<file path="src/rtl/spi_rx_multilane_if.sv">
// Serial beat input and packet stream output bundle for spi_rx_multilane.
// master = beat source / stream sink, slave = the receiver.
interface spi_rx_multilane_if #(
    parameter int unsigned LANES   = 1,
    parameter int unsigned PKT_LEN = 32
);
    logic [LANES-1:0]   sdata;
    logic               svalid;
    logic               ssync;
    logic [PKT_LEN-1:0] m_data;
    logic               m_valid;
    logic               m_ready;

    modport master (
        output sdata, svalid, ssync, m_ready,
        input  m_data, m_valid
    );
    modport slave (
        input  sdata, svalid, ssync, m_ready,
        output m_data, m_valid
    );
endinterface

</file>
<file path="src/rtl/spi_rx_multilane.sv">
// Multi-lane serial deserialiser with packet FIFO, resync and overflow accounting.
// Optional even-parity beat per packet enabled by defining RX_PARITY_EN.
module spi_rx_multilane #(
    parameter int unsigned LANES      = 1,
    parameter int unsigned PKT_LEN    = 32,
    parameter int unsigned FIFO_DEPTH = 4,
    parameter int unsigned MSB_FIRST  = 1
) (
    input  logic                        sclk,
    input  logic                        aresetn,
    spi_rx_multilane_if.slave           bus,
    output logic [$clog2(FIFO_DEPTH):0] fifo_level,
    output logic                        overflow,
    input  logic                        ovf_clr,
    output logic [15:0]                 drop_count,
    output logic [15:0]                 perr_count
);
    localparam int unsigned BEATS = PKT_LEN / LANES;
    localparam int unsigned CW    = $clog2(BEATS + 1);
    localparam int unsigned AW    = $clog2(FIFO_DEPTH);
    localparam int unsigned LW    = AW + 1;

`ifdef RX_PARITY_EN
    localparam logic [CW-1:0] PAR_BEAT = CW'(BEATS);
`else
    localparam logic [CW-1:0] LAST_BEAT = CW'(BEATS - 1);
`endif

    logic [CW-1:0]      cnt_q, cnt_d, base_cnt;
    logic [PKT_LEN-1:0] sh_q, sh_d, base_sh, word;
    logic               push_req;
    logic [PKT_LEN-1:0] push_data;
`ifdef RX_PARITY_EN
    logic               perr_evt;
`endif

    always_comb begin
        // ssync restarts assembly; a beat in the same cycle becomes beat 0
        base_sh  = bus.ssync ? '0 : sh_q;
        base_cnt = bus.ssync ? '0 : cnt_q;
        if (MSB_FIRST != 0) begin
            word = (base_sh << LANES) | PKT_LEN'(bus.sdata);
        end else begin
            word = (base_sh >> LANES) | (PKT_LEN'(bus.sdata) << (PKT_LEN - LANES));
        end
        sh_d      = base_sh;
        cnt_d     = base_cnt;
        push_req  = 1'b0;
        push_data = word;
`ifdef RX_PARITY_EN
        perr_evt  = 1'b0;
        if (bus.svalid) begin
            if (base_cnt == PAR_BEAT) begin
                // parity beat: base_cnt can only reach here with ssync low
                cnt_d     = '0;
                push_data = sh_q;
                if (^{sh_q, bus.sdata[0]}) perr_evt = 1'b1;
                else                       push_req = 1'b1;
            end else begin
                sh_d  = word;
                cnt_d = base_cnt + 1'b1;
            end
        end
`else
        if (bus.svalid) begin
            sh_d = word;
            if (base_cnt == LAST_BEAT) begin
                cnt_d    = '0;
                push_req = !bus.ssync;
            end else begin
                cnt_d = base_cnt + 1'b1;
            end
        end
`endif
    end

    always_ff @(posedge sclk or negedge aresetn) begin
        if (!aresetn) begin
            cnt_q <= '0;
            sh_q  <= '0;
        end else begin
            cnt_q <= cnt_d;
            sh_q  <= sh_d;
        end
    end

    logic [PKT_LEN-1:0] mem_q [FIFO_DEPTH];
    logic [AW-1:0]      rd_ptr_q, wr_ptr_q;
    logic [LW-1:0]      level_q;
    logic               full, pop, push, drop;

    assign full        = (level_q == LW'(FIFO_DEPTH));
    assign bus.m_valid = (level_q != '0);
    assign bus.m_data  = mem_q[rd_ptr_q];
    assign pop         = bus.m_valid && bus.m_ready;
    // a pop in the same cycle frees the slot for a completing packet
    assign push        = push_req && (!full || pop);
    assign drop        = push_req && full && !pop;
    assign fifo_level  = level_q;

    always_ff @(posedge sclk or negedge aresetn) begin
        if (!aresetn) begin
            for (int i = 0; i < int'(FIFO_DEPTH); i++) mem_q[i] <= '0;
            rd_ptr_q <= '0;
            wr_ptr_q <= '0;
            level_q  <= '0;
        end else begin
            if (push) begin
                mem_q[wr_ptr_q] <= push_data;
                wr_ptr_q        <= wr_ptr_q + 1'b1;
            end
            if (pop) rd_ptr_q <= rd_ptr_q + 1'b1;
            if (push && !pop)      level_q <= level_q + 1'b1;
            else if (pop && !push) level_q <= level_q - 1'b1;
        end
    end

    logic        overflow_q;
    logic [15:0] drop_q;

    // a drop in the same cycle as ovf_clr survives the clear
    always_ff @(posedge sclk or negedge aresetn) begin
        if (!aresetn) begin
            overflow_q <= 1'b0;
            drop_q     <= '0;
        end else if (drop) begin
            overflow_q <= 1'b1;
            drop_q     <= ovf_clr ? 16'd1 : (drop_q == 16'hFFFF) ? drop_q : drop_q + 16'd1;
        end else if (ovf_clr) begin
            overflow_q <= 1'b0;
            drop_q     <= '0;
        end
    end

    assign overflow   = overflow_q;
    assign drop_count = drop_q;

`ifdef RX_PARITY_EN
    logic [15:0] perr_q;

    always_ff @(posedge sclk or negedge aresetn) begin
        if (!aresetn) begin
            perr_q <= '0;
        end else if (perr_evt) begin
            perr_q <= ovf_clr ? 16'd1 : (perr_q == 16'hFFFF) ? perr_q : perr_q + 16'd1;
        end else if (ovf_clr) begin
            perr_q <= '0;
        end
    end

    assign perr_count = perr_q;
`else
    assign perr_count = '0;
`endif
endmodule

</file>
<file path="src/flat_wrapper.sv">
// flat-port wrapper written by rule: the top's interface ports become plain ports
module spi_rx_multilane_flat 
#(
    parameter int unsigned LANES      = 1,
    parameter int unsigned PKT_LEN    = 32,
    parameter int unsigned FIFO_DEPTH = 4,
    parameter int unsigned MSB_FIRST  = 1
)
  (sclk, aresetn, fifo_level, overflow, ovf_clr, drop_count, perr_count, bus_sdata, bus_svalid, bus_ssync, bus_m_ready, bus_m_data, bus_m_valid);
  spi_rx_multilane_if #(.LANES(LANES), .PKT_LEN(PKT_LEN)) bus_i ();
  input  logic sclk;
  input  logic aresetn;
  output logic [$clog2(FIFO_DEPTH):0] fifo_level;
  output logic overflow;
  input  logic ovf_clr;
  output logic [15:0] drop_count;
  output logic [15:0] perr_count;
  input wire logic [$bits(bus_i.sdata)-1:0] bus_sdata;
  input wire logic [$bits(bus_i.svalid)-1:0] bus_svalid;
  input wire logic [$bits(bus_i.ssync)-1:0] bus_ssync;
  input wire logic [$bits(bus_i.m_ready)-1:0] bus_m_ready;
  output wire logic [$bits(bus_i.m_data)-1:0] bus_m_data;
  output wire logic [$bits(bus_i.m_valid)-1:0] bus_m_valid;
  assign bus_i.sdata = bus_sdata;
  assign bus_i.svalid = bus_svalid;
  assign bus_i.ssync = bus_ssync;
  assign bus_i.m_ready = bus_m_ready;
  assign bus_m_data = bus_i.m_data;
  assign bus_m_valid = bus_i.m_valid;
  spi_rx_multilane #(.LANES(LANES), .PKT_LEN(PKT_LEN), .FIFO_DEPTH(FIFO_DEPTH), .MSB_FIRST(MSB_FIRST)) u_core (.sclk(sclk), .aresetn(aresetn), .bus(bus_i), .fifo_level(fifo_level), .overflow(overflow), .ovf_clr(ovf_clr), .drop_count(drop_count), .perr_count(perr_count));
endmodule
</file>
<file path="config.mk">
export PLATFORM = asap7
export DESIGN_NAME = spi_rx_multilane_flat
export DESIGN_NICKNAME = d
export VERILOG_FILES = /design/src/rtl/spi_rx_multilane_if.sv /design/src/rtl/spi_rx_multilane.sv /design/src/flat_wrapper.sv
export SDC_FILE = /design/constraint.sdc
export NUM_CORES = 1
export LEC_CHECK = 0
export BUFFER_PORTS_ARGS = -buffer_cell BUFx4_ASAP7_75t_R
export CORE_UTILIZATION = 35
export CORNER = BC
export CTS_BUF_LIST = BUFx4_ASAP7_75t_R BUFx8_ASAP7_75t_R BUFx16f_ASAP7_75t_R
export DETAILED_ROUTE_END_ITERATION = 8
export GPL_TIMING_DRIVEN = 0
export SLEW_MARGIN = 10
export SYNTH_ARGS = -nofsm -noshare
export SYNTH_HDL_FRONTEND = slang
export SYNTH_SLANG_ARGS = --single-unit
</file>
<file path="constraint.sdc">
# times in ps, capacitances in fF
create_clock -name sclk -period 314 [get_ports sclk]
set_input_delay 62.8 -clock sclk [delete_from_list [all_inputs] [get_ports sclk]]
set_output_delay 62.8 -clock sclk [all_outputs]
set_load 2 [all_outputs]
</file>
<file path="asap7_excerpts/config.mk">
# Some lines of asap7/config.mk
# A value set with ?= is a default, which the design's own settings replace.
export DONT_USE_CELLS          = *x1p*_ASAP7* *xp*_ASAP7*
export DONT_USE_CELLS          += SDF* ICG*
export IO_PLACER_H             ?= M4
export IO_PLACER_V             ?= M5
export MIN_ROUTING_LAYER       ?= M2
export MIN_CLK_ROUTING_LAYER   ?= M4
export MAX_ROUTING_LAYER       ?= M7
</file>
<file path="asap7_excerpts/tech.lef">
# Some lines of asap7/lef/asap7_tech_1x_201209.lef
LAYER M2
  TYPE ROUTING ;
  DIRECTION HORIZONTAL ;
  WIDTH 0.018 ;
  PITCH 0.045 0.036 ;
END M2
LAYER M3
  TYPE ROUTING ;
  DIRECTION VERTICAL ;
  PITCH 0.036 ;
  WIDTH 0.018 ;
END M3
LAYER M4
  TYPE ROUTING ;
  DIRECTION HORIZONTAL ;
  PITCH 0.048 ;
  WIDTH 0.024 ;
END M4
LAYER M5
  TYPE ROUTING ;
  DIRECTION VERTICAL ;
  PITCH 0.048 ;
  WIDTH 0.024 ;
END M5
LAYER M6
  TYPE ROUTING ;
  DIRECTION HORIZONTAL ;
  PITCH 0.064 ;
  WIDTH 0.032 ;
END M6
LAYER M7
  TYPE ROUTING ;
  DIRECTION VERTICAL ;
  PITCH 0.064 ;
  WIDTH 0.032 ;
  TYPE ROUTING ;
  DIRECTION VERTICAL ;
END M7
# Some lines of asap7/lef/asap7sc7p5t_28_R_1x_220121a.lef
SITE asap7sc7p5t
  CLASS CORE ;
  SIZE 0.054 BY 0.270 ;
END asap7sc7p5t
</file>
<file path="asap7_excerpts/setRC.tcl">
# Some lines of asap7/setRC.tcl
# Resistance in kohm and capacitance in fF, per um of wire. Final timing uses extracted values instead.
set_layer_rc -layer M2 -resistance 4.62311E-02 -capacitance 1.84542E-01
set_layer_rc -layer M3 -resistance 3.63251E-02 -capacitance 1.53955E-01
set_layer_rc -layer M4 -resistance 2.03083E-02 -capacitance 1.89434E-01
set_layer_rc -layer M5 -resistance 1.93005E-02 -capacitance 1.71593E-01
set_layer_rc -layer M6 -resistance 1.18619E-02 -capacitance 1.76146E-01
set_layer_rc -layer M7 -resistance 1.25311E-02 -capacitance 1.47030E-01
set_wire_rc -signal -resistance 3.23151E-02 -capacitance 1.73323E-01
set_wire_rc -clock -resistance 5.13971E-02 -capacitance 1.44549E-01
</file>
<file path="asap7_excerpts/cells.lib">
/* Parts of the Liberty data used for synthesis and timing (excerpt, values as in the source). It
   holds, for a selection of cell families, the type with the most instances after synthesis of the
   first run. It also covers part of the worst setup path after synthesis of the first run. Some of
   that path's arcs have their delay table, in full. Further tables are examples, with their first
   few index points only. All files have the units and conditions of the first. Everything else is
   left out. */
/* asap7/lib/NLDM/asap7sc7p5t_AO_RVT_FF_nldm_211120.lib.gz */
library (asap7sc7p5t_AO_RVT_FF_nldm_211120) {
  delay_model : table_lookup;
  capacitive_load_unit (1,ff);
  leakage_power_unit : "1pW";
  time_unit : "1ps";
  voltage_unit : "1V";
  input_threshold_pct_fall : 50;
  input_threshold_pct_rise : 50;
  nom_temperature : 0;
  nom_voltage : 0.77;
  output_threshold_pct_fall : 50;
  output_threshold_pct_rise : 50;
  slew_lower_threshold_pct_fall : 10;
  slew_lower_threshold_pct_rise : 10;
  slew_upper_threshold_pct_fall : 90;
  slew_upper_threshold_pct_rise : 90;
  operating_conditions (PVT_0P77V_0C) {
    process : 1;
    temperature : 0;
    voltage : 0.77;
  }
  power_lut_template (power_template_7x7_x1) {
    variable_1 : input_transition_time;
    variable_2 : total_output_net_capacitance;
  }
  cell (AO21x1_ASAP7_75t_R) {
    area : 0.08748;
    leakage_power () {
      value : 82.0151;
    }
    pin (Y) {
      direction : output;
      function : "(A1 * A2) + (B)";
      internal_power () {
        related_pin : "B";
        when : "(!A1 * !A2)";
        rise_power (power_template_7x7_x1) {
          index_1 ("5, 10, 20");
          index_2 ("0.72, 1.44, 2.88");
          values ( \
            "0.124563, 0.130423, 0.135505", \
            "0.118582, 0.123404, 0.128664", \
            "0.11508, 0.119451, 0.125006" \
          );
        }
      }
    }
    pin (A1) {
      direction : input;
      capacitance : 0.620008;
    }
    pin (A2) {
      direction : input;
      capacitance : 0.634173;
    }
    pin (B) {
      direction : input;
      capacitance : 0.634463;
    }
  }
}
/* asap7/lib/NLDM/asap7sc7p5t_INVBUF_RVT_FF_nldm_220122.lib.gz */
library (asap7sc7p5t_INVBUF_RVT_FF_nldm_211120) {
  lu_table_template (delay_template_7x7_x1) {
    variable_1 : input_net_transition;
    variable_2 : total_output_net_capacitance;
  }
  cell (BUFx12f_ASAP7_75t_R) {
    area : 0.26244;
    pin (Y) {
      direction : output;
      function : "A";
      timing () {
        related_pin : "A";
        timing_sense : positive_unate;
        timing_type : combinational;
        cell_fall (delay_template_7x7_x1) {
          index_1 ("5, 10, 20, 40, 80, 160, 320");
          index_2 ("5.76, 11.52, 23.04, 46.08, 92.16, 184.32, 368.64");
          values ( \
            "12.252, 13.9989, 16.9135, 22.1278, 31.9075, 51.2091, 89.6831", \
            "13.8548, 15.603, 18.5397, 23.7199, 33.5404, 52.8436, 91.3182", \
            "16.8647, 18.6264, 21.5805, 26.7748, 36.5894, 55.8234, 94.3049", \
            "21.2243, 23.0763, 26.1282, 31.413, 41.3017, 60.529, 99.0054", \
            "27.3667, 29.3252, 32.5475, 37.9913, 47.9343, 67.343, 105.668", \
            "35.987, 38.1467, 41.6004, 47.2449, 57.2506, 76.5994, 115.15", \
            "48.4865, 50.9096, 54.6943, 60.816, 71.0482, 90.4158, 128.824" \
          );
        }
      }
    }
    pin (A) {
      direction : input;
      capacitance : 2.60175;
    }
  }
}
/* asap7/lib/NLDM/asap7sc7p5t_SIMPLE_RVT_FF_nldm_211120.lib.gz */
library (asap7sc7p5t_SIMPLE_RVT_FF_nldm_250407) {
  lu_table_template (delay_template_7x7) {
    variable_1 : input_net_transition;
    variable_2 : total_output_net_capacitance;
  }
  cell (NAND2x1_ASAP7_75t_R) {
    area : 0.08748;
    cell_leakage_power : 73.0228;
    leakage_power () {
      value : 73.0228;
    }
    pin (Y) {
      direction : output;
      function : "(!A) + (!B)";
      timing () {
        related_pin : "B";
        timing_sense : negative_unate;
        timing_type : combinational;
        cell_rise (delay_template_7x7) {
          index_1 ("5, 10, 20, 40, 80, 160, 320");
          index_2 ("0.72, 1.44, 2.88, 5.76, 11.52, 23.04, 46.08");
          values ( \
            "6.22961, 8.31209, 12.2772, 19.9626, 35.14, 65.3641, 125.764", \
            "7.80387, 9.91639, 13.8902, 21.6295, 36.8554, 67.1283, 127.512", \
            "10.0462, 12.84, 17.2648, 25.0184, 40.2995, 70.6058, 131.058", \
            "13.3297, 16.99, 22.7989, 31.8865, 47.2529, 77.6117, 138.115", \
            "18.2496, 23.0692, 30.6842, 42.7136, 61.0688, 91.7357, 152.261", \
            "25.8527, 32.0535, 42.1948, 58.0262, 82.2779, 119.461, 180.477", \
            "38.1517, 46.3585, 59.5284, 80.5217, 112.785, 161.697, 236.168" \
          );
        }
      }
    }
    pin (A) {
      direction : input;
      capacitance : 1.07898;
    }
    pin (B) {
      direction : input;
      capacitance : 1.08055;
    }
  }
  cell (NOR2x1_ASAP7_75t_R) {
    area : 0.08748;
    cell_leakage_power : 45.8729;
    leakage_power () {
      value : 45.8729;
    }
    pin (Y) {
      direction : output;
      function : "(!A * !B)";
    }
    pin (A) {
      direction : input;
      capacitance : 1.08944;
    }
    pin (B) {
      direction : input;
      capacitance : 1.10419;
    }
  }
  cell (OR5x1_ASAP7_75t_R) {
    area : 0.11664;
    pin (Y) {
      direction : output;
      function : "(A) + (B) + (C) + (D) + (E)";
      timing () {
        related_pin : "D";
        timing_sense : positive_unate;
        timing_type : combinational;
        cell_fall (delay_template_7x7) {
          index_1 ("5, 10, 20, 40, 80, 160, 320");
          index_2 ("0.72, 1.44, 2.88, 5.76, 11.52, 23.04, 46.08");
          values ( \
            "31.0154, 34.1902, 39.3472, 47.8413, 62.5728, 89.858, 143.277", \
            "31.9488, 35.1254, 40.2692, 48.7728, 63.4906, 90.7866, 144.206", \
            "33.6021, 36.7786, 41.9195, 50.4247, 65.15, 92.4509, 145.871", \
            "36.3921, 39.5975, 44.7668, 53.2798, 68.0244, 95.3381, 148.739", \
            "40.2084, 43.5131, 48.8743, 57.6098, 72.5667, 99.9795, 153.383", \
            "46.3699, 49.8347, 55.3851, 64.3203, 79.5006, 107.21, 160.851", \
            "57.3596, 61.1592, 67.1435, 76.5934, 92.1576, 120.086, 173.673" \
          );
        }
      }
    }
    pin (A) {
      direction : input;
      capacitance : 0.56734;
    }
    pin (B) {
      direction : input;
      capacitance : 0.522478;
    }
    pin (C) {
      direction : input;
      capacitance : 0.520474;
    }
    pin (D) {
      direction : input;
      capacitance : 0.52088;
    }
    pin (E) {
      direction : input;
      capacitance : 0.561649;
    }
  }
}
/* asap7/lib/NLDM/asap7sc7p5t_SEQ_RVT_FF_nldm_220123.lib */
library (asap7sc7p5t_SEQ_RVT_FF_nldm_220123) {
  power_lut_template (passive_power_template_7x1) {
    variable_1 : input_transition_time;
  }
  cell (DFFASRHQNx1_ASAP7_75t_R) {
    area : 0.37908;
    leakage_power () {
      value : 190.671;
    }
    pin (QN) {
      direction : output;
      function : "IQN";
    }
    pin (CLK) {
      direction : input;
      capacitance : 0.503152;
      internal_power () {
        when : "(!D * !RESETN * !SETN * !QN)";
        rise_power (passive_power_template_7x1) {
          index_1 ("5, 10");
          values ( \
            "0.3345, 0.32966" \
          );
        }
      }
    }
    pin (D) {
      direction : input;
      capacitance : 0.623429;
    }
    pin (RESETN) {
      direction : input;
      capacitance : 0.802909;
    }
    pin (SETN) {
      direction : input;
      capacitance : 1.16446;
    }
    ff (IQN,IQNN) {
      clear : "!SETN";
      clocked_on : "CLK";
      next_state : "!D";
      preset : "!RESETN";
    }
  }
}
</file>
# Cells and area after synthesis of the first run, for the excerpt's cell types
[synth_cell_usage]
columns = ["cell", "n", "area_um2"]
rows = [
  ["DFFASRHQNx1", 189, 71.646],
  ["AO21x1", 166, 14.522],
  ["NOR2x1", 135, 11.810],
  ["NAND2x1", 101, 8.835],
  ["OR5x1", 5, 0.583],
  ["BUFx12f", 3, 0.787],
  ["types not in the excerpt (27)", 396, 34.263],
  ["total", 995, 142.447],
]

# Cell delays on the worst setup path before layout of the first run
# OpenSTA, ideal clock, no wires.
[synth_path_start]
path_type = "input to register"
port_arrival_ps = 62.8
[synth_path_arcs]
columns = ["cell", "pins", "edge_in_out", "in_slew_ps", "fanout", "output_load_fF", "arc_delay_ps", "t_out_ps"]
rows = [
  ["BUFx6f", "A->Y", "fall->fall", 0.0, 9, 7.76, 12.5, 75.3],
  ["OR2x2", "B->Y", "fall->fall", 10.0, 1, 0.56, 16.2, 91.6],
  ["OR5x1", "E->Y", "fall->fall", 6.3, 7, 4.03, 43.5, 135.0],
  ["OR5x1", "D->Y", "fall->fall", 28.3, 1, 1.33, 37.5, 172.5],
  ["BUFx6f", "A->Y", "fall->fall", 14.8, 10, 14.19, 20.3, 192.8],
  ["BUFx12f", "A->Y", "fall->fall", 15.6, 10, 10.81, 17.1, 209.9],
  ["NAND2x1", "B->Y", "fall->rise", 9.2, 1, 0.64, 7.3, 217.2],
  ["OA21x2", "B->Y", "rise->rise", 12.9, 1, 0.62, 16.2, 233.4],
]
[synth_capture]
arrival_ps = 233.4
t_required_ps = 299.3
slack_ps = 65.9

==> results of run 1 <==
## Yosys cell counts
cell type,count,area [um^2]
OA211x2,40,4.67
BUFx6f,9,1.31
NAND2x1,101,8.84
AND5x1,4,0.467
AND2x2,34,2.97
OR3x1,12,1.05
DFFASRHQNx1,189,71.6
AOI221x1,1,0.204
OR5x1,5,0.583
AND3x1,6,0.525
AOI211x1,3,0.525
OA21x2,71,7.25
NOR3x1,2,0.321
OR2x2,10,0.875
BUFx12f,3,0.787
AO32x1,1,0.117
BUFx4f,2,0.233
OR3x2,1,0.102
AO21x1,166,14.5
AOI22x1,1,0.146
AND4x1,6,0.612
NOR2x1,135,11.8
TIEHIx1,1,0.0437
BUFx2,58,4.23
OR4x1,8,0.816
OA31x2,1,0.219
INVx1,95,4.16
TIELOx1,1,0.0437
NAND3x1,1,0.160
AOI21x1,2,0.233
BUFx3,12,1.05
OAI21x1,7,0.816
XNOR2x2,7,1.12
## how the worst max path moves through the flow
stage,from,slack (ps),cells past startpoint,to
CTS,u_core.rd_ptr_q[0],-0.09,6,bus_m_data[26]
detailed placement,bus_svalid,23,8,u_core.mem_q[32]
finish,u_core.rd_ptr_q[0],8,6,bus_m_data[6]
floorplan,bus_ssync,66,8,u_core.mem_q[37]
global route,u_core.rd_ptr_q[0],-0.2,5,bus_m_data[17]
global placement,bus_svalid,22,8,u_core.mem_q[32]
## report_power, final
group	leakage [nW]	total [mW]	switching, mW	internal [mW]
clock network	6.73	0.978	0.408	0.570
registers	22.7	0.759	0.0249	0.734
logic	65.8	1.05	0.510	0.540
## kinds of logic after synthesis
| kind of cell | after synthesis | share of synthesized area |
|---|---|---|
| simple gates | 325 | 0.205 |
| other cells | 2 | 0.000614 |
| xor+xnor | 7 | 0.00788 |
| flops | 189 | 0.503 |
| buf+inv | 179 | 0.0826 |
| compound gates | 293 | 0.201 |
## sequential cells by signal (all words and copies together) (netlist names)
name and flops:
u_core.cnt_q 6, u_core.fifo_level 3, u_core.overflow 1, u_core.drop_count 16, u_core.sh_q 31, u_core.rd_ptr_q 2
u_core.wr_ptr_q 2, u_core.mem_q 128
## worst reg2reg max path: stages (launching register included)
cell,delay (ps)
DFFASRHQNx1,53
OR2x2,24
OR5x1,47
OR5x1,40
BUFx6f,18
BUFx12f,27
NAND2x1,13
OA21x2,17
## per-stage QoR
stage | worst slack (ps) | total power, mW | hold slack (ps) | TNS [ps] | cell area [um^2]
after floorplan | 65.9 | 1.47 | 40.4 | 0 | 151
after global placement | 22.1 | 1.81 | 41.9 | 0 | 161
after detailed placement | 23.1 | 1.81 | 42.5 | 0 | 162
after CTS | -0.0901 | 2.81 | 0.00906 | -0.0901 | 170
after global routing | -0.174 | 2.88 | 3.39 | -0.174 | 170
final | 8.31 | 2.79 | 6.30 | 0 | 170
## area by class of cell
cell class | instances | area (um^2)
Inverter | 95 | 4.16
Timing Repair Buffer | 63 | 6.78
Fill cell | 2057 | 232
Clock inverter | 12 | 1.65
Buffer | 84 | 7.95
Multi-Input combinational cell | 625 | 58.9
Clock buffer | 20 | 5.76
Tie cell | 205 | 8.97
Sequential cell | 189 | 71.6
Tap cell | 148 | 4.32
## layer usage
layer / GRT usage / up-vias
M4: 0.0176 / 61
M1: - / 3599
M7: 0 / -
M2: 0.189 / 5474
M3: 0.154 / 432
M5: 0.0165 / 0
M6: 0 / 0
## repair_timing
action / in CTS / in global routing
setup endpoints to repair: 32 / 29
gates resized for setup: 10 / 6
endpoints found under the hold margin: 46 / 3
setup buffers: 1 / 0
hold buffers: 2 / 1
==> impl_metrics.toml, run 1 <==
[synth]
yosysWarningCount = 1
avgSynthCellArea_um2 = 0.143
synth_seq_cells = 189
syn_inst = 995
synth_cell_types = 33
synth_area_um2 = 142
seq_area_frac_synth = 0.503

[floorplan]
core_um2 = 402
start_util = 0.354
io_pins = 76
die_h_um = 22.2
row_count = 74
chipWidth_um = 22.2
dieArea_um2 = 492

[worst_setup_path]
arrival_ps = 243
path_buf_inv = 3
cp_top_family = "buffers and inverters"
reg2reg_depth = 7
worstPathMaxFanout = 10
r2r-end = "u_core.mem_q[32]"
reg2reg_from = "u_core.cnt_q[1]"
ff2ff_setup_slack_ps = 59
crit_path_start_kind = "register"
cp_common_cell = "AO21x1"
cp_cell_sequence = "BUFx6f -> BUFx4f -> NOR2x1 -> AO21x1 -> AO21x1 -> BUFx4"
cp.required_ps = 251
cp_slowest_cell = "DFFASRHQNx1"
end_kind = "output port"
cpPeakStageDelay_ps = 50
critPathKind = "register to output port"

[sta]
final_max_slew_viol_count = 0
period_share = 0.974
rsz0062_at_grt = "yes"
finClkSkew_ps = 6.56
tightestPinTransition_ps = 154
fmax_ghz = 3.27
post-route-min-period_ps = 306
maxSlewHeadroom = 0.517
final-setup-viol-count = 0
hold_viol_final = 0

[routing]
wl_m4_um = 227
wirelength_um = 3050
drt-pass1-iter-count = 6
m2_length_um = 1250
drt_iter0_markers = 177
ant_nets = 0
vias = 9566
route.m3.wl_um = 1510
highest_layer = "M5"
avgRoutedWirePerCell_um = 2.12
drcViolationCount = 0
viasPerCell = 6.64

[final_layout]
final_util = 0.423
layout-drive-gt1-share = 0.265
final_nets = 1287
antenna_cells = 0
final_cells = 1441
area_delta_synth_final_pct = 19.5
final_cell_mix = "189 x DFFASRHQNx1, 189 x TIEHIx1, 166 x AO21x1"

[clocking]
clkTransAtPathRegs_ps = 13
cts_max_level = 4
cts_inserted_buffers = 17
cts.sinks = 189
clockBufferDepth = 2
clock-root-buffer = "BUFx4"
cts_tree = "built"
clk_latency_ps = 81

[global_route]
grtUsageTotal = 0.0770
grt_max_degree = 79
grt_pass1_vias = 8692
overflow = 0
grt_pass1_wl_um = 4750

[run_status]
status = "finished clean"

[power_and_ir_drop]
peakVddDrop_mv = 6.98
power_density_nw_per_um2 = 16400
leakage_nw = 95.3

[place]
dp_cells = 1405
gp_congestion = 0.544
portBuffers = 57
hpwlAfterDp_um = 2110

[hold_path]
min_path_cells = 3
hp-class = "primary input to register"
min_to = "u_core.drop_count[15]"
min_from = "ovf_clr"

[flow_run]
max-cap-violations = 0
Note: power is estimated with default switching activity, not from simulation.
==> run 2: changes to the inputs <==
--- a/config.mk
+++ b/config.mk
@@ -6,11 +6,12 @@
 export NUM_CORES = 1
 export LEC_CHECK = 0
 export BUFFER_PORTS_ARGS = -buffer_cell BUFx4_ASAP7_75t_R
-export CORE_UTILIZATION = 35
+export CORE_UTILIZATION = 60
 export CORNER = BC
 export CTS_BUF_LIST = BUFx4_ASAP7_75t_R BUFx8_ASAP7_75t_R BUFx16f_ASAP7_75t_R
 export DETAILED_ROUTE_END_ITERATION = 8
 export GPL_TIMING_DRIVEN = 0
+export PLACE_DENSITY = 0.81
 export SLEW_MARGIN = 10
 export SYNTH_ARGS = -nofsm -noshare
 export SYNTH_HDL_FRONTEND = slang
==> impl_metrics.toml, run 2 (synthesized netlist as in run 1, its figures left out) <==
[final_layout]
final_util = 0.724
final_cell_mix = "189 x DFFASRHQNx1, 189 x TIEHIx1, 166 x AO21x1"
final_cells = 1402
fin_area_um2 = 168
largest_reg_flops = 128
antenna_cells = 0
area_delta_synth_final_pct = 17.9
fill_cells = 1209
layout-drive-gt1-share = 0.264
multi_input_area_um2 = 58.9
top_register = "u_core.mem_q"
seq_area_um2 = 71.6
final_nets = 1285

[flow_run]
max-cap-violations = 0

[routing]
vias = 9799
viasPerCell = 6.99
avgRoutedWirePerCell_um = 2.01
wl_m4_um = 339
route.m3.wl_um = 1450
drcViolationCount = 0
drt-pass1-iter-count = 4
m2_length_um = 983
drt_iter0_markers = 239
ant_nets = 0
wirelength_um = 2820

[sta]
fmax_ghz = 3.23
tightestPinTransition_ps = 153
post-route-min-period_ps = 310
finClkSkew_ps = 6.39
final-setup-viol-count = 0
holdWs_ps = -1.44
fin_ws_ps = 4.11
rsz0062_at_grt = "yes"
final_max_slew_viol_count = 0
hold_viol_final = 1
period_share = 0.987
maxSlewHeadroom = 0.521

[global_route]
grt_pass1_vias = 8903
grtUsageTotal = 0.116
use_m3 = 0.244
grtUsagem2 = 0.282
grt_use_m4 = 0.0243
grt_pass1_wl_um = 4550
overflow = 0
top_usage_layer = "M2"
grt_max_degree = 70

[floorplan]
row_count = 56
dieArea_um2 = 303
io_pins = 76
chipWidth_um = 17.4
die_h_um = 17.4
core_um2 = 232
start_util = 0.614

[clocking]
cts.sinks = 189
clkTransAtPathRegs_ps = 13
cts_max_level = 4
clockBufferDepth = 2
cts_inserted_buffers = 17
cts_tree = "built"
clk_latency_ps = 80
clock-root-buffer = "BUFx4"

[place]
gp_congestion = 0.566
hpwlAfterDp_um = 1960
portBuffers = 57
dp_cells = 1369
post-place-ws_ps = 29.6
placed_cell_area_um2 = 161

[worst_setup_path]
critPathKind = "register to output port"
path_buf_inv = 3
arrival_ps = 247
worstPathMaxFanout = 10
end_kind = "output port"
cpPeakStageDelay_ps = 51
cp_cell_sequence = "BUFx6f -> BUFx2 -> OA211x2 -> AO21x1 -> BUFx4"
cp.required_ps = 251
cp_slowest_cell = "DFFASRHQNx1"
cp_top_family = "buffers and inverters"
crit_path_start_kind = "register"

[power_and_ir_drop]
leakage_nw = 94.6
peakVddDrop_mv = 6.67
fin_total_pwr_mw = 2.72
power_density_nw_per_um2 = 16200

[run_status]
violations = "negative hold slack"
status = "finished with violations"

[hold_path]
hp-class = "primary input to async pin"
-- run 2: cell count changes in the layout (fill, tap and decap cells not counted), sizes merged --
cell and change:
CKINVDC -2, BUF -1
-- run 2: stage by stage --
step	hold slack, ps	setup TNS, ps
floorplan	40.4	0
global placement	41.9	0
detailed placement	42.5	0
CTS	4.12	0
global route	1.99	-1.11
finish	-1.44	0
-- run 2: where the power goes --
part	internal, mW	switching (mW)
sequential	0.735	0.0254
combinational	0.533	0.500
clock	0.557	0.373
-- run 2: path summary, 6_finish.rpt --
path	from	endpoint	slack (ps)	cells after the start
max	u_core.rd_ptr_q[0]	bus_m_data[2]	4	5
min	aresetn	u_core.mem_q[121]	-1	1
max reg2reg	u_core.cnt_q[1]	u_core.mem_q[57]	59	7
min reg2reg	u_core.drop_count[15]	u_core.drop_count[15]	43	1
max in group asynchronous	aresetn	u_core.mem_q[9]	199	2
min in group sclk	bus_sdata	u_core.mem_q[64]	7	2
-- run 2: area by class of cell --
cell class / instances / share of cell area
tap: 112 / 0.0194
timing repair buffer: 61 / 0.0394
clock buffer: 21 / 0.0345
clock inverter: 10 / 0.00469
inverter: 95 / 0.0247
sequential: 189 / 0.426
tie: 205 / 0.0534
buffer: 84 / 0.0465
multi-input combinational: 625 / 0.351
-- run 2: routing by layer --
layer	part of all wire	up-vias
M1	-	3594
M2	0.35	5417
M3	0.51	719
M4	0.12	67
M5	0.016	2
M6	0.00036	0
M7	0	-
-- run 2: what timing repair did --
action / CTS / global route
setup buffers: 1 / 0
gates resized for setup: 6 / 3
hold endpoints to repair: 4 / 0
setup endpoints to repair: 32 / 30
hold buffers: 1 / 0
-- run 2: worst reg2reg max path, stage delays in order, from the launching register on --
cell and delay (ps):
DFFASRHQNx1 54, OR2x2 23, OR5x1 48, OR5x1 40
BUFx6f 19, BUFx12f 24, NAND2x1 13, OA21x2 17
==> run 3: changes to the inputs <==
--- a/config.mk
+++ b/config.mk
@@ -11,7 +11,7 @@
 export CTS_BUF_LIST = BUFx4_ASAP7_75t_R BUFx8_ASAP7_75t_R BUFx16f_ASAP7_75t_R
 export DETAILED_ROUTE_END_ITERATION = 8
 export GPL_TIMING_DRIVEN = 0
-export PLACE_DENSITY = 0.81
+export PLACE_DENSITY = 0.9
 export SLEW_MARGIN = 10
 export SYNTH_ARGS = -nofsm -noshare
 export SYNTH_HDL_FRONTEND = slang
==> impl_metrics.toml, run 3 (synthesized netlist as in run 1, its figures left out) <==
[worst_setup_path]
cp_top_family = "buffers and inverters"
cp.required_ps = 251
cp_slowest_cell = "DFFASRHQNx1"
cp_cell_sequence = "BUFx6f -> BUFx2 -> OA211x2 -> AO21x1 -> BUFx4"
worstPathMaxFanout = 10
arrival_ps = 248
path_buf_inv = 3
end_kind = "output port"
critPathKind = "register to output port"
cpPeakStageDelay_ps = 51
crit_path_start_kind = "register"

[final_layout]
final_cell_mix = "189 x DFFASRHQNx1, 189 x TIEHIx1, 166 x AO21x1"
top_register = "u_core.mem_q"
largest_reg_flops = 128
layout-drive-gt1-share = 0.265
final_util = 0.726
area_delta_synth_final_pct = 18.2
final_cells = 1405
fin_area_um2 = 168
antenna_cells = 0
final_nets = 1287

[routing]
ant_nets = 0
avgRoutedWirePerCell_um = 2.04
drcViolationCount = 0
wirelength_um = 2870
route.m3.wl_um = 1490
viasPerCell = 7.02
wl_m4_um = 374
m2_length_um = 933
highest_layer = "M5"
drt_iter0_markers = 225
drt-pass1-iter-count = 4
vias = 9866

[power_and_ir_drop]
swShare = 0.335
peakVddDrop_mv = 7.55
leakage_nw = 95.0
fin_total_pwr_mw = 2.72
seqPwrFrac = 0.279
power.share.combinational = 0.380
power_density_nw_per_um2 = 16200
intPower_mw = 1.81
p_sw_uw = 914
clkPwrFrac = 0.341

[hold_path]
hp-class = "primary input to async pin"

[clocking]
cts_tree = "built"
clockBufferDepth = 2
cts.sinks = 189
cts_inserted_buffers = 17
clock-root-buffer = "BUFx4"
clkTransAtPathRegs_ps = 14
cts_max_level = 4
clk_latency_ps = 81

[place]
dp_cells = 1370
hpwlAfterDp_um = 1960
gp_congestion = 0.579
placed_cell_area_um2 = 161
portBuffers = 57

[global_route]
overflow = 0
grtUsageTotal = 0.117
grt_max_degree = 59
grt_pass1_wl_um = 4570
grt_pass1_vias = 9104

[floorplan]
dieArea_um2 = 303
core_um2 = 232
die_h_um = 17.4
row_count = 56
start_util = 0.614
io_pins = 76
chipWidth_um = 17.4

[sta]
maxSlewHeadroom = 0.622
period_share = 0.990
fmax_ghz = 3.22
final-setup-viol-count = 0
rsz0062_at_grt = "yes"
post-route-min-period_ps = 311
hold_viol_final = 0
finClkSkew_ps = 6.53
final_max_slew_viol_count = 0
tightestPinTransition_ps = 121
finalSetupTns_ps = 0

[run_status]
status = "finished clean"

[flow_run]
max-cap-violations = 0
run 3: repair_timing:
action	4_1_cts	5_1_grt
endpoints found under the setup margin	32	30
setup buffers	1	0
endpoints found under the hold margin	15	0
hold buffers	2	0
resized for setup	5	3
cloned	0	0
run 3: layer usage:
metal,vias to the layer above,global-route usage
M1,3599,-
M2,5413,0.271
M3,775,0.250
M4,79,0.0243
M5,0,0.0257
M6,0,0
M7,-,0
run 3: worst paths after layout:
check	from	slack (ps)	cells past startpoint	endpoint
setup / recovery	u_core.rd_ptr_q[0]	3	5	bus_m_data[1]
hold / removal	aresetn	0.6	2	u_core.mem_q[88]
setup reg to reg	u_core.cnt_q[1]	61	7	u_core.mem_q[43]
hold reg to reg	u_core.drop_count[15]	43	1	u_core.drop_count[15]
max in group asynchronous	aresetn	225	3	u_core.mem_q[47]
min in group sclk	bus_sdata	5	2	u_core.mem_q[64]
run 3: area by class of cell:
| cell class | count | area (um^2) |
|---|---|---|
| multi-input combinational | 625 | 58.9 |
| tie | 205 | 8.97 |
| fill | 1083 | 63.5 |
| buffer | 84 | 7.80 |
| clock inverter | 13 | 1.09 |
| timing repair buffer | 63 | 7.01 |
| clock buffer | 19 | 5.51 |
| tap | 112 | 3.27 |
| sequential | 189 | 71.6 |
| inverter | 95 | 4.16 |
run 3: through the flow:
step	setup WS, ps	hold WS (ps)
2_1_floorplan	65.9	40.4
3_3_place_gp	29.7	41.6
6_report	3.27	0.588
5_1_grt	-0.820	0.444
3_5_place_dp	29.4	42.9
4_1_cts	0.808	4.24
run 3: power by group through the flow:
stage / Combinational [mW] / Sequential, mW / Clock, mW
2_1_floorplan: 0.695 / 0.774 / 0
3_3_place_gp: 1.00 / 0.781 / 0
3_5_place_dp: 1.01 / 0.778 / 0
4_1_cts: 1.03 / 0.759 / 0.928
5_1_grt: 1.07 / 0.761 / 0.958
6_report: 1.03 / 0.760 / 0.929
